<file path="config.mk">
export PLATFORM = ihp-sg13g2
export DESIGN_NAME = fetch_unit
export DESIGN_NICKNAME = d
export VERILOG_FILES = /design/src/rtl/fetch_pkg.sv /design/src/rtl/fetch_queue.sv /design/src/rtl/fetch_unit.sv
export SDC_FILE = /design/constraint.sdc
export NUM_CORES = 1
export LEC_CHECK = 0
export ABC_AREA = 0
export BUFFER_PORTS_ARGS = -buffer_cell sg13g2_buf_2
export CORE_MARGIN = 35
export CORE_UTILIZATION = 25
export CTS_CLUSTER_SIZE = 8
export DETAILED_ROUTE_END_ITERATION = 8
export PLACE_DENSITY = 0.48
export SETUP_SLACK_MARGIN = 0.2
export SLEW_MARGIN = 40
export SYNTH_ARGS = -nofsm -noshare
export SYNTH_HDL_FRONTEND = slang
export SYNTH_HIERARCHICAL = 1
export SYNTH_SLANG_ARGS = --single-unit
</file>
<file path="constraint.sdc">
create_clock -name clk -period 2.5 [get_ports clk]
set_input_delay 0.375 -clock clk [delete_from_list [all_inputs] [get_ports clk]]
set_output_delay 0.375 -clock clk [all_outputs]
set_load 0.02 [all_outputs]
</file>
<file path="src/rtl/fetch_pkg.sv">
// Shared types and constants for the dual-issue fetch front end.
package fetch_pkg;

  localparam int INSTR_W     = 32;
  localparam int ADDR_W      = 8;
  localparam int FETCH_BYTES = 8;
  localparam logic [ADDR_W-1:0] LAST_ADDR = 8'd255;
  // Address of the last full word in memory (252).
  localparam logic [ADDR_W-1:0] LAST_WORD = LAST_ADDR - 8'd3;

  typedef struct packed {
    logic [INSTR_W-1:0] instr;
    logic [ADDR_W-1:0]  pc;
  } q_entry_t;

  // Saturate a decode take request to 2 and to the number of valid slots.
  function automatic logic [1:0] clamp_take(input logic [1:0] take, input logic [1:0] avail);
    logic [1:0] t;
    t = (take == 2'd3) ? 2'd2 : take;
    return (t > avail) ? avail : t;
  endfunction

endpackage

</file>
<file path="src/rtl/fetch_queue.sv">
// Circular instruction queue: 2-wide push, 2-wide peek, 0/1/2 pop and flush.
module fetch_queue
  import fetch_pkg::*;
#(
  parameter int QDEPTH = 4,
  localparam int PW = $clog2(QDEPTH),
  localparam int CW = $clog2(QDEPTH + 1)
) (
  input  logic           clk,
  input  logic           rst_n,
  input  logic           flush,
  input  logic [1:0]     pop_n,
  input  logic [1:0]     push_n,
  input  q_entry_t       push0,
  input  q_entry_t       push1,
  output logic [CW-1:0]  count,
  output logic [1:0]     peek_valid,
  output q_entry_t       peek0,
  output q_entry_t       peek1
);

  q_entry_t        mem_q [QDEPTH];
  q_entry_t        mem_d [QDEPTH];
  logic [PW-1:0]   head_q, head_d;
  logic [PW-1:0]   tail_q, tail_d;
  logic [CW-1:0]   count_q, count_d;

  // Next-state: pop from head, then append up to two entries at tail.
  always_comb begin
    mem_d   = mem_q;
    head_d  = head_q;
    tail_d  = tail_q;
    count_d = count_q;
    if (flush) begin
      head_d  = '0;
      tail_d  = '0;
      count_d = '0;
    end else begin
      head_d  = head_q + PW'(pop_n);
      tail_d  = tail_q + PW'(push_n);
      count_d = count_q - CW'(pop_n) + CW'(push_n);
      if (push_n != 2'd0) begin
        mem_d[tail_q] = push0;
      end else begin
        mem_d[tail_q] = mem_q[tail_q];
      end
      if (push_n == 2'd2) begin
        mem_d[tail_q + PW'(1'b1)] = push1;
      end else begin
        mem_d[tail_q + PW'(1'b1)] = mem_q[tail_q + PW'(1'b1)];
      end
    end
  end

  // Pointer and occupancy registers; reset empties the queue immediately.
  always_ff @(posedge clk or negedge rst_n) begin
    if (!rst_n) begin
      head_q  <= '0;
      tail_q  <= '0;
      count_q <= '0;
    end else begin
      head_q  <= head_d;
      tail_q  <= tail_d;
      count_q <= count_d;
    end
  end

  // Storage needs no reset: slots are only visible while counted.
  always_ff @(posedge clk) begin
    mem_q <= mem_d;
  end

  // Head peek; invalid slots read as zero.
  always_comb begin
    peek_valid = {count_q >= CW'(2), count_q != '0};
    peek0      = peek_valid[0] ? mem_q[head_q] : '0;
    peek1      = peek_valid[1] ? mem_q[head_q + PW'(1'b1)] : '0;
  end

  assign count = count_q;

endmodule

</file>
<file path="src/rtl/fetch_unit.sv">
// Dual-issue fetch front end: PC register, halt logic and enqueue decision.
// Optional FETCH_ZERO_STOP_EN treats a fetched all-zero word as end of program.
module fetch_unit
  import fetch_pkg::*;
#(
  parameter int               QDEPTH   = 4,
  parameter logic [ADDR_W-1:0] RESET_PC = 8'h00
) (
  input  logic               clk,
  input  logic               rst_n,
  output logic [ADDR_W-1:0]  fetch_addr,
  input  logic [INSTR_W-1:0] instr1_in,
  input  logic [INSTR_W-1:0] instr2_in,
  output logic [1:0]         dec_valid,
  output logic [INSTR_W-1:0] dec_instr0,
  output logic [INSTR_W-1:0] dec_instr1,
  output logic [ADDR_W-1:0]  dec_pc0,
  output logic [ADDR_W-1:0]  dec_pc1,
  input  logic [1:0]         dec_take,
  input  logic               redirect_valid,
  input  logic [ADDR_W-1:0]  redirect_pc,
  output logic               fetch_halted
);

  localparam int CW = $clog2(QDEPTH + 1);
  localparam logic [CW-1:0]     DEPTH_C  = CW'(QDEPTH);
  localparam logic [ADDR_W-1:0] PAIR_END = LAST_WORD - 8'd4;

  logic [ADDR_W-1:0] pc_q, pc_d;
  logic              halted_q, halted_d;
  logic [CW-1:0]     count_s;
  logic [1:0]        avail_s, take_s, push_n_s;
  logic [CW-1:0]     free_s;
  logic              flush_s;
  q_entry_t          push0_s, push1_s, peek0_s, peek1_s;

  // Dequeue first, then size the free space seen by this edge's fetch.
  always_comb begin
    avail_s = (count_s >= CW'(2)) ? 2'd2 : count_s[1:0];
    take_s  = clamp_take(dec_take, avail_s);
    free_s  = DEPTH_C - (count_s - CW'(take_s));
  end

  // Enqueue decision; a pair is pushed whole or not at all except at 252.
  always_comb begin
    pc_d     = pc_q;
    halted_d = halted_q;
    flush_s  = 1'b0;
    push_n_s = 2'd0;
    push0_s  = '{instr: instr1_in, pc: pc_q};
    push1_s  = '{instr: instr2_in, pc: pc_q + 8'd4};
    if (redirect_valid) begin
      flush_s  = 1'b1;
      pc_d     = {redirect_pc[ADDR_W-1:2], 2'b00};
      halted_d = 1'b0;
    end else if (!halted_q) begin
      if (pc_q != LAST_WORD) begin
        if (free_s >= CW'(2)) begin
`ifdef FETCH_ZERO_STOP_EN
          if (instr1_in == 32'h0000_0000) begin
            halted_d = 1'b1;
          end else if (instr2_in == 32'h0000_0000) begin
            push_n_s = 2'd1;
            pc_d     = pc_q + 8'd4;
            halted_d = 1'b1;
          end else begin
            push_n_s = 2'd2;
            pc_d     = pc_q + ADDR_W'(FETCH_BYTES);
            halted_d = (pc_q == PAIR_END);
          end
`else
          push_n_s = 2'd2;
          pc_d     = pc_q + ADDR_W'(FETCH_BYTES);
          halted_d = (pc_q == PAIR_END);
`endif
        end else begin
          push_n_s = 2'd0;
        end
      end else begin
        if (free_s >= CW'(1)) begin
`ifdef FETCH_ZERO_STOP_EN
          if (instr1_in == 32'h0000_0000) begin
            halted_d = 1'b1;
          end else begin
            push_n_s = 2'd1;
            pc_d     = 8'd0;
            halted_d = 1'b1;
          end
`else
          push_n_s = 2'd1;
          pc_d     = 8'd0;
          halted_d = 1'b1;
`endif
        end else begin
          push_n_s = 2'd0;
        end
      end
    end else begin
      push_n_s = 2'd0;
    end
  end

  // PC and halt registers.
  always_ff @(posedge clk or negedge rst_n) begin
    if (!rst_n) begin
      pc_q     <= RESET_PC;
      halted_q <= 1'b0;
    end else begin
      pc_q     <= pc_d;
      halted_q <= halted_d;
    end
  end

  fetch_queue #(.QDEPTH(QDEPTH)) u_queue (
    .clk        (clk),
    .rst_n      (rst_n),
    .flush      (flush_s),
    .pop_n      (take_s),
    .push_n     (push_n_s),
    .push0      (push0_s),
    .push1      (push1_s),
    .count      (count_s),
    .peek_valid (dec_valid),
    .peek0      (peek0_s),
    .peek1      (peek1_s)
  );

  assign fetch_addr   = pc_q;
  assign fetch_halted = halted_q;
  assign dec_instr0   = peek0_s.instr;
  assign dec_pc0      = peek0_s.pc;
  assign dec_instr1   = peek1_s.instr;
  assign dec_pc1      = peek1_s.pc;

endmodule

</file>
==> flow_summary.json, run 1 <==
{
  "syn_to_final_growth_pct": 22.6,
  "yosysMostFrequentCell": "dfrbpq_1",
  "cts_buffers": 49,
  "worstSkewPairLatency_ps": 300,
  "switching_power_mw": 5.03,
  "vias": 9525,
  "clock_skew_ps": 5.35,
  "hpwl_um": 43300,
  "status": "finished with violations",
  "fin_area_mm2": 0.0262,
  "layout-drive-gt1-share_pct": 23.4,
  "dp_cells": 1605,
  "setup_tns_ps": 0,
  "power_frac_seq_pct": 37.8,
  "period_share_pct": 84.2,
  "clock.fmax_mhz": 475,
  "grt_pass1_vias": 10200,
  "placed_cell_area_mm2": 0.0239,
  "p_int_mw": 11.6,
  "leakagePower_nw": 3750,
  "syn_area_per_cell_um2": 17.8,
  "cts.sinks": 174,
  "synth_warnings": 4,
  "cp.arrival_ps": 2260,
  "drt-initial-drc-count": 378,
  "path_max_fanout": 8,
  "drt_wl_total_um": 53900,
  "start_util_pct": 25.5,
  "drc": 0,
  "io_buffers": 163,
  "setup_viol": 0,
  "p_per_area_mw_per_mm2": 634,
  "worst-r2r-cell-count": 12,
  "synth-seq-cells": 174,
  "tightest_slew_ps": 349,
  "required_ps": 2660,
  "ys_seq_area_share_pct": 39.9,
  "min-delay-start": "redirect_pc[2]",
  "synth_top_flop_cell": "dfrbpq_1",
  "cp-startpoint": "fetch_addr[3]",
  "synth.top_cell.area_share_pct": 39.9,
  "cp-start-kind": "flip-flop",
  "ff2ff_setup_slack_ps": 400,
  "cap_violations": 0,
  "setup.worst_path.end_class": "flip-flop",
  "antenna_left": 0,
  "dieArea_mm2": 0.131,
  "synthTopCellsByCount": "dfrbpq_1, o21ai_1, nor2b_1",
  "htree_levels": 5,
  "cts_hold_buffers": 0,
  "crit_end": "u_queue/mem_q[121]",
  "drv_fanout": 1,
  "grt_pass1_wl_um": 78500,
  "post_drt_wl_per_cell_um": 32.3,
  "track_usage_pct": 5.26,
  "failed_checks": "fanout limit",
  "layout.nets": 1735,
  "core_area_mm2": 0.0838,
  "r2r_end": "u_queue/mem_q[121]",
  "min_period_ps": 2100,
  "taps": 0,
  "yosys.area.top_type": "dfrbpq_1",
  "ys_types": 39,
  "comb_power_share_pct": 38.1,
  "placementRows": 76,
  "viasPerCell": 5.70,
  "grt_antenna_before_repair": 0,
  "first_pass_iters": 4,
  "tritoncts": "built",
  "yosys-top-cells-area": "dfrbpq_1, mux4_1, o21ai_1, a21oi_2, nor2b_1",
  "fin_util_pct": 31.3,
  "rsz0062_at_grt": "no",
  "clock_power_share_pct": 24.1,
  "clk_pin_slew_ps": 20,
  "cts_buffer_depth": 3,
  "netlist_area_mm2": 0.0214,
  "n_antenna_cell": 0,
  "fp.dieW_um": 362,
  "vdd_drop_max_mv": 12.5,
  "pin_count": 168,
  "die_y_um": 362,
  "p_sw_share_pct": 30.3,
  "routabilityCongestion": 0.528,
  "syn_inst": 1197,
  "fillers": 5597,
  "grt.overflow.total": 0,
  "slew_viol_final": 0,
  "critPathKind": "reg -> reg",
  "relSlewSlack_pct": 86.1,
  "fin_cells": 1670,
  "hold_slack_ps": 264,
  "worstHoldPathType": "in -> reg",
  "finalHoldViolCount": 0,
  "grt_max_degree": 17,
  "reg2reg_from": "fetch_addr[3]",
  "cts_root_buf": "buf_16"
}
worst max-delay path, stage by stage (launching register included):
cell	delay, ps
dfrbpq_1	260
and4_1	240
and3_2	200
nand4_1	100
buf_2	110
nor2_2	110
nand2b_2	160
nor3_2	80
o21ai_1	160
buf_2	210
buf_1	220
nand2_2	80
o21ai_1	40
through the flow:
step / setup slack (ps) / power, mW
2_1_floorplan: 566 / 10.8
3_3_place_gp: 243 / 12.7
3_5_place_dp: 194 / 12.8
4_1_cts: 208 / 16.9
5_1_grt: 201 / 17.6
6_report: 396 / 16.6
worst min path at each step:
| stage | endpoint | cells past startpoint |
|---|---|---|
| floorplan | u_queue/mem_q[100] | 2 |
| global placement | u_queue/mem_q[109] | 2 |
| detailed placement | u_queue/mem_q[128] | 2 |
| CTS | fetch_addr[2] | 3 |
| global route | fetch_addr[4] | 1 |
| finish | fetch_addr[2] | 3 |
area by class of cell:
cell class,instances,area [µm²],share of cell area (%)
inverter,13,72.6,0.277
sequential,174,8520,32.5
tie,178,1290,4.93
clock inverter,14,76.2,0.291
timing repair buffer,350,3050,11.6
multi-input combinational,892,11000,41.9
clock buffer,49,2220,8.48
per-layer routing:
layer   GRT usage (%)  up-vias  routed length (µm)
Metal1              -     5207                   -
Metal2           11.6     4277               27300
Metal3           9.57       41               26500
Metal4              0        0                 119
Metal5              0        -                   0
logic make-up (layout without fill, tap and decap cells):
group / Yosys count / in the layout / share of synthesized area, %
AO/OA/AOI/OAI: 347 / 347 / 17.3
XOR/XNOR: 18 / 18 / 1.22
buffers and inverters: 129 / 426 / 8.72
flip-flops: 174 / 174 / 39.9
multiplexers: 81 / 81 / 14.4
other: 2 / 178 / 0.0679
AND/OR/NAND/NOR: 446 / 446 / 18.5
cells in the final DEF (no fill, tap or decap), types with 6 or more instances in the layout:
master,instances
buf_2,196
dfrbpq_1,174
tiehi,160
buf_1,142
o21ai_1,132
nor2b_1,126
nand2_1,95
a21oi_1,85
a21oi_2,82
and2_1,81
mux4_1,80
nor2_1,54
buf_16,49
a22oi_1,45
nand2_2,40
inv_1,26
tielo,18
xnor2_1,14
nand2b_1,7
buf_8,7
nor3_1,6
nand4_1,6
nand3b_1,6
power by group through the flow:
stage          clock [mW]  sequential, mW  combinational, mW
3_3_place_gp            0            6.29               6.41
4_1_cts              4.06            6.31               6.48
6_report             4.01            6.28               6.32
2_1_floorplan           0            6.07               4.72
3_5_place_dp            0            6.33               6.46
5_1_grt              4.19            6.42               6.97
state kept, by name, indices dropped and copies added (netlist names):
name,count
u_queue/mem_q,160
fetch_addr,6
u_queue/count,3
u_queue/head_q,2
u_queue/tail_q,2
fetch_halted,1
repair_timing:
item / in CTS / in global routing
pin swaps: 0 / 1
gates resized for setup: 2 / 5
setup buffers: 0 / 2
endpoints found under the setup margin: 17 / 99
cloned: 0 / 0
No activity file was read; power rests on OpenSTA's default activity.
==> inputs of run 2 (changes only) <==
Clock period 2.5 ns to 2.1 ns, I/O delays scaled along.
==> flow_summary.json, run 2 (synthesized netlist as in run 1, its figures left out) <==
{
  "largest_register_ffs": 160,
  "post_drt_wl_per_cell_um": 31.6,
  "antenna_left": 0,
  "setup_tns_ps": 0,
  "tritoncts": "built",
  "drc": 0,
  "cts_root_buf": "buf_16",
  "largest-register": "u_queue/mem_q",
  "vdd_drop_max_mv": 30.5,
  "crit_family": "buffers and inverters",
  "worstSetupPathDepth": 20,
  "leakagePower_nw": 3720,
  "vias": 9631,
  "worstSkewPairLatency_ps": 300,
  "setup_viol": 0,
  "n_antenna_cell": 0,
  "pin_count": 168,
  "tightest_slew_ps": 462,
  "fillers": 5523,
  "required_ps": 2270,
  "ff2ff_setup_slack_ps": 140,
  "io_buffers": 163,
  "track_usage_pct": 5.26,
  "reg2reg_from": "fetch_addr[6]",
  "cts.sinks": 174,
  "layout.nets": 1776,
  "grt_antenna_before_repair": 0,
  "rsz0062_at_grt": "yes",
  "drt-initial-drc-count": 386,
  "cts_hold_buffers": 0,
  "cp-startpoint": "fetch_addr[6]",
  "failed_checks": "fanout limit",
  "grt_pass1_wl_um": 78900,
  "start_util_pct": 25.5,
  "critPathKind": "reg -> reg",
  "fp.dieW_um": 362,
  "status": "finished with violations",
  "cp.arrival_ps": 2130,
  "path_buf_inv": 15,
  "crit_top_cell": "buf_1",
  "grt_max_degree": 17,
  "final_cell_mix": "buf_2, dfrbpq_1, tiehi, o21ai_1, nor2b_1",
  "p_per_area_mw_per_mm2": 741,
  "core_area_mm2": 0.0838,
  "placementRows": 76,
  "path_max_fanout": 5,
  "drv_fanout": 1,
  "r2r_end": "fetch_addr[2]",
  "grt.overflow.total": 0,
  "power.total_mw": 20.2,
  "layout-drive-gt1-share_pct": 28.0,
  "routabilityCongestion": 0.520,
  "min_period_ps": 1960,
  "setup.worst_path.end_class": "flip-flop",
  "drt_wl_total_um": 54100,
  "clock.fmax_mhz": 510,
  "cts_buffer_depth": 3,
  "hpwl_um": 43100,
  "period_share_pct": 93.4,
  "htree_levels": 5,
  "critPathSlowestCell": "dfrbpq_2",
  "grt_pass1_vias": 10400,
  "taps": 0,
  "relSlewSlack_pct": 81.6,
  "path_cells": "and4_1 > and3_2 > nand4_1 > buf_1 > buf_1 > buf_1 > buf_1 > buf_1 > buf_1 > buf_1 > buf_1 > buf_1 > buf_1 > buf_1 > buf_1 > buf_1 > buf_1 > buf_1 > nand2_1 > o21ai_1",
  "dieArea_mm2": 0.131,
  "cts_buffers": 49,
  "crit_end": "fetch_addr[2]",
  "die_y_um": 362,
  "cp-start-kind": "flip-flop",
  "worst-r2r-cell-count": 20,
  "finalHoldViolCount": 0,
  "clock_skew_ps": 10.7,
  "slowest_delay_ps": 210,
  "cap_violations": 0,
  "mostFrequentLayoutCell": "buf_2",
  "clk_pin_slew_ps": 20,
  "first_pass_iters": 4,
  "viasPerCell": 5.63,
  "worstHoldPathType": "in -> reg",
  "syn_to_final_growth_pct": 27.3,
  "slew_viol_final": 0
}
-- run 2: changes by cell type in the layout (fill, tap and decap cells not counted), sizes merged --
cell	before	now
buf	399	440
-- run 2: worst min path at each step --
stage                               endpoint  cells past startpoint                from  slack, ps
after global placement     u_queue/mem_q[87]                      2   u_queue/mem_q[87]        280
after CTS                      fetch_addr[2]                      3      redirect_pc[2]        160
after floorplan           u_queue/mem_q[100]                      2  u_queue/mem_q[100]        270
after detailed placement  u_queue/mem_q[122]                      2  u_queue/mem_q[122]        290
after global routing           fetch_addr[2]                      3      redirect_pc[2]        150
final                          fetch_addr[2]                      3      redirect_pc[2]        200
-- run 2: cell type report --
cell class / count / area [µm²] / share of cell area, %
clock inverters: 14 / 76.2 / 0.280
tie cells: 178 / 1290 / 4.75
multi-input cells: 892 / 11000 / 40.4
repair buffers: 391 / 4000 / 14.7
inverters: 13 / 72.6 / 0.267
flip-flops and latches: 174 / 8530 / 31.4
clock buffers: 49 / 2220 / 8.17
-- run 2: worst reg2reg max path, stage by stage, from the launching register on --
cell and delay (ps):
dfrbpq_2 210, and4_1 190, and3_2 180, nand4_1 140, buf_1 100, buf_1 70
buf_1 70, buf_1 70, buf_1 60, buf_1 70, buf_1 70, buf_1 70
buf_1 70, buf_1 70, buf_1 70, buf_1 70, buf_1 70, buf_1 60
buf_1 60, nand2_1 40, o21ai_1 50
-- run 2: what timing repair did --
| item | CTS | global route |
|---|---|---|
| endpoints found under the setup margin | 196 | 215 |
| setup buffers | 23 | 13 |
| gates resized for setup | 23 | 32 |
| pin swaps | 6 | 9 |
-- run 2: power by group --
part / total (mW) / internal [mW] / switching, mW
Clock: 4.76 / 3.40 / 1.36
Sequential: 7.50 / 6.63 / 0.869
Combinational: 7.90 / 4.08 / 3.82
Total: 20.2 / 14.1 / 6.05
-- run 2: metal layers --
metal   vias to the layer above  wire length (µm)  global-route usage, %
Metal5                        -               103                      0
Metal4                        2               245                      0
Metal3                       56             26400                   9.62
Metal2                     4288             27300                   11.6
Metal1                     5285                 -                      -
-- run 2: per-stage QoR --
stage | util (%) | setup slack [ps] | instance area (µm²) | hold WS [ps] | cells
2_1_floorplan | - | 211 | 22600 | 272 | 1373
3_3_place_gp | 29.1 | -75.2 | 24400 | 282 | 1612
3_5_place_dp | 29.1 | -110 | 24400 | 287 | 1612
4_1_cts | 32.2 | 200 | 27000 | 159 | 1698
5_1_grt | 32.4 | 62.0 | 27200 | 154 | 1711
6_report | 32.4 | 139 | 27200 | 204 | 1711
==> inputs of run 3 (changes only) <==
Settings changed: CTS_BUF_LIST set to sg13g2_buf_4 sg13g2_buf_8 sg13g2_buf_16, GPL_TIMING_DRIVEN set to 0.
==> flow_summary.json, run 3 (synthesized netlist as in run 1, its figures left out) <==
{
  "cts_root_buf": "buf_16",
  "setup_viol": 0,
  "vdd_drop_max_mv": 16.0,
  "clock_skew_ps": 5.63,
  "largest_register_ffs": 160,
  "critPathKind": "reg -> reg",
  "p_per_area_mw_per_mm2": 704,
  "io_buffers": 163,
  "core_area_mm2": 0.0838,
  "path_max_fanout": 8,
  "routabilityCongestion": 0.525,
  "vias": 10800,
  "grt_pass1_vias": 11300,
  "required_ps": 2260,
  "finalHoldViolCount": 0,
  "setup.worst_path.end_class": "flip-flop",
  "path_cells": "buf_8 > and4_2 > and3_2 > nand4_1 > nor2_2 > buf_16 > buf_16 > nand2b_2 > nor3_2 > buf_8 > o21ai_1 > buf_8 > buf_16 > buf_16 > nand2_2 > o21ai_1",
  "status": "finished with violations",
  "syn_to_final_growth_pct": 52.3,
  "wl_metal3_um": 34600,
  "r2r_end": "u_queue/mem_q[137]",
  "cp.arrival_ps": 2210,
  "cp-start-kind": "flip-flop",
  "grt_pass1_wl_um": 97400,
  "worstSkewPairLatency_ps": 300,
  "die_y_um": 362,
  "hpwl_um": 53400,
  "viasPerCell": 6.00,
  "start_util_pct": 25.5,
  "antenna_left": 0,
  "htree_levels": 5,
  "preCtsSetupSlack_ps": -931,
  "fp.dieW_um": 362,
  "routed-wl-metal4_um": 1290,
  "slowest_delay_ps": 220,
  "pin_count": 168,
  "mostFrequentLayoutCell": "buf_2",
  "relSlewSlack_pct": 83.5,
  "wl_metal2_um": 35100,
  "cap_violations": 0,
  "leakagePower_nw": 3540,
  "tritoncts": "built",
  "track_usage_pct": 6.73,
  "layout.nets": 1865,
  "grt.overflow.total": 0,
  "dieArea_mm2": 0.131,
  "worst-r2r-cell-count": 16,
  "failed_checks": "fanout limit",
  "min_delay_path_depth": 3,
  "post_drt_wl_per_cell_um": 39.4,
  "hold_slack_ps": 189,
  "min_period_ps": 2060,
  "cts_buffer_depth": 3,
  "placementRows": 76,
  "setup_tns_ps": 0,
  "cts_buffers": 49,
  "period_share_pct": 97.9,
  "drt_wl_total_um": 71000,
  "first_pass_iters": 4,
  "holdPathEnd": "fetch_addr[2]",
  "cts.sinks": 174,
  "dp_cells": 1645,
  "rsz0062_at_grt": "yes",
  "n_antenna_cell": 0,
  "fin_ws_ps": 43.6,
  "fin_cells": 1800,
  "slew_viol_final": 0,
  "final_cell_mix": "buf_2, dfrbpq_1, tiehi, buf_16, a21oi_2",
  "worstHoldPathType": "in -> reg",
  "min-delay-start": "redirect_pc[2]",
  "taps": 0,
  "drv_fanout": 1,
  "tightest_slew_ps": 414,
  "reg2reg_from": "fetch_addr[6]",
  "layout-drive-gt1-share_pct": 42.2,
  "ff2ff_setup_slack_ps": 40,
  "grt_max_degree": 17,
  "drc": 0,
  "cts_hold_buffers": 0,
  "crit_top_cell": "buf_16",
  "clk_pin_slew_ps": 20,
  "grt_antenna_before_repair": 0,
  "critPathSlowestCell": "dfrbpq_2",
  "largest-register": "u_queue/mem_q",
  "clock.fmax_mhz": 486,
  "drt-initial-drc-count": 597
}
-- run 3: layout make-up --
| class | count | area, µm² |
|---|---|---|
| Buffer | 116 | 2740 |
| Tie cell | 178 | 1290 |
| Sequential cell | 174 | 8540 |
| Inverter | 13 | 72.6 |
| Clock inverter | 14 | 76.2 |
| Timing Repair Buffer | 364 | 5910 |
| Clock buffer | 49 | 2220 |
| Fill cell | 5138 | 51300 |
| Multi-Input combinational cell | 892 | 11700 |
-- run 3: worst max-delay path by stage --
stage	startpoint	endpoint	slack [ps]	depth (start not counted)
final	fetch_addr[6]	u_queue/mem_q[137]	40	16
after global routing	fetch_addr[6]	u_queue/tail_q[1]	-80	18
after CTS	fetch_addr[3]	u_queue/mem_q[148]	60	17
after detailed placement	fetch_addr[3]	u_queue/mem_q[125]	-930	17
after global placement	fetch_addr[3]	u_queue/mem_q[125]	-90	14
after floorplan	fetch_addr[3]	u_queue/mem_q[124]	210	14
-- run 3: metal layers --
metal | GRT usage, % | vias to the layer above | share of wire, %
Metal4 | 0.136 | 4 | 1.8
Metal5 | 0 | - | 0.023
Metal2 | 14.8 | 5114 | 49
Metal1 | - | 5484 | -
Metal3 | 12.2 | 206 | 49
-- run 3: where the power goes --
group,switching (mW),internal (mW)
combinational,4.89,5.75
clock,1.39,3.40
sequential,0.854,6.63
-- run 3: timing repair --
action / CTS / global route
setup endpoints to repair: 246 / 225
resized for setup: 394 / 202
setup buffers: 68 / 24
pin swaps: 38 / 75
-- run 3: worst max-delay path: cells and delay by family (launching register included) --
family | cells | cell delay, ps
AND/OR/NAND/NOR | 7 | 840
flip-flops | 1 | 220
buffers and inverters | 7 | 650
AO/OA/AOI/OAI | 2 | 180
-- run 3: metrics by stage --
step | cell area [µm²] | utilization (%) | power [mW]
6_report | 32600 | 38.8 | 22.9
5_1_grt | 32600 | 38.8 | 24.0
4_1_cts | 30700 | 36.6 | 22.2
3_5_place_dp | 24900 | 29.7 | 16.1
3_3_place_gp | 24100 | 28.8 | 15.6
2_1_floorplan | 22600 | - | 12.8
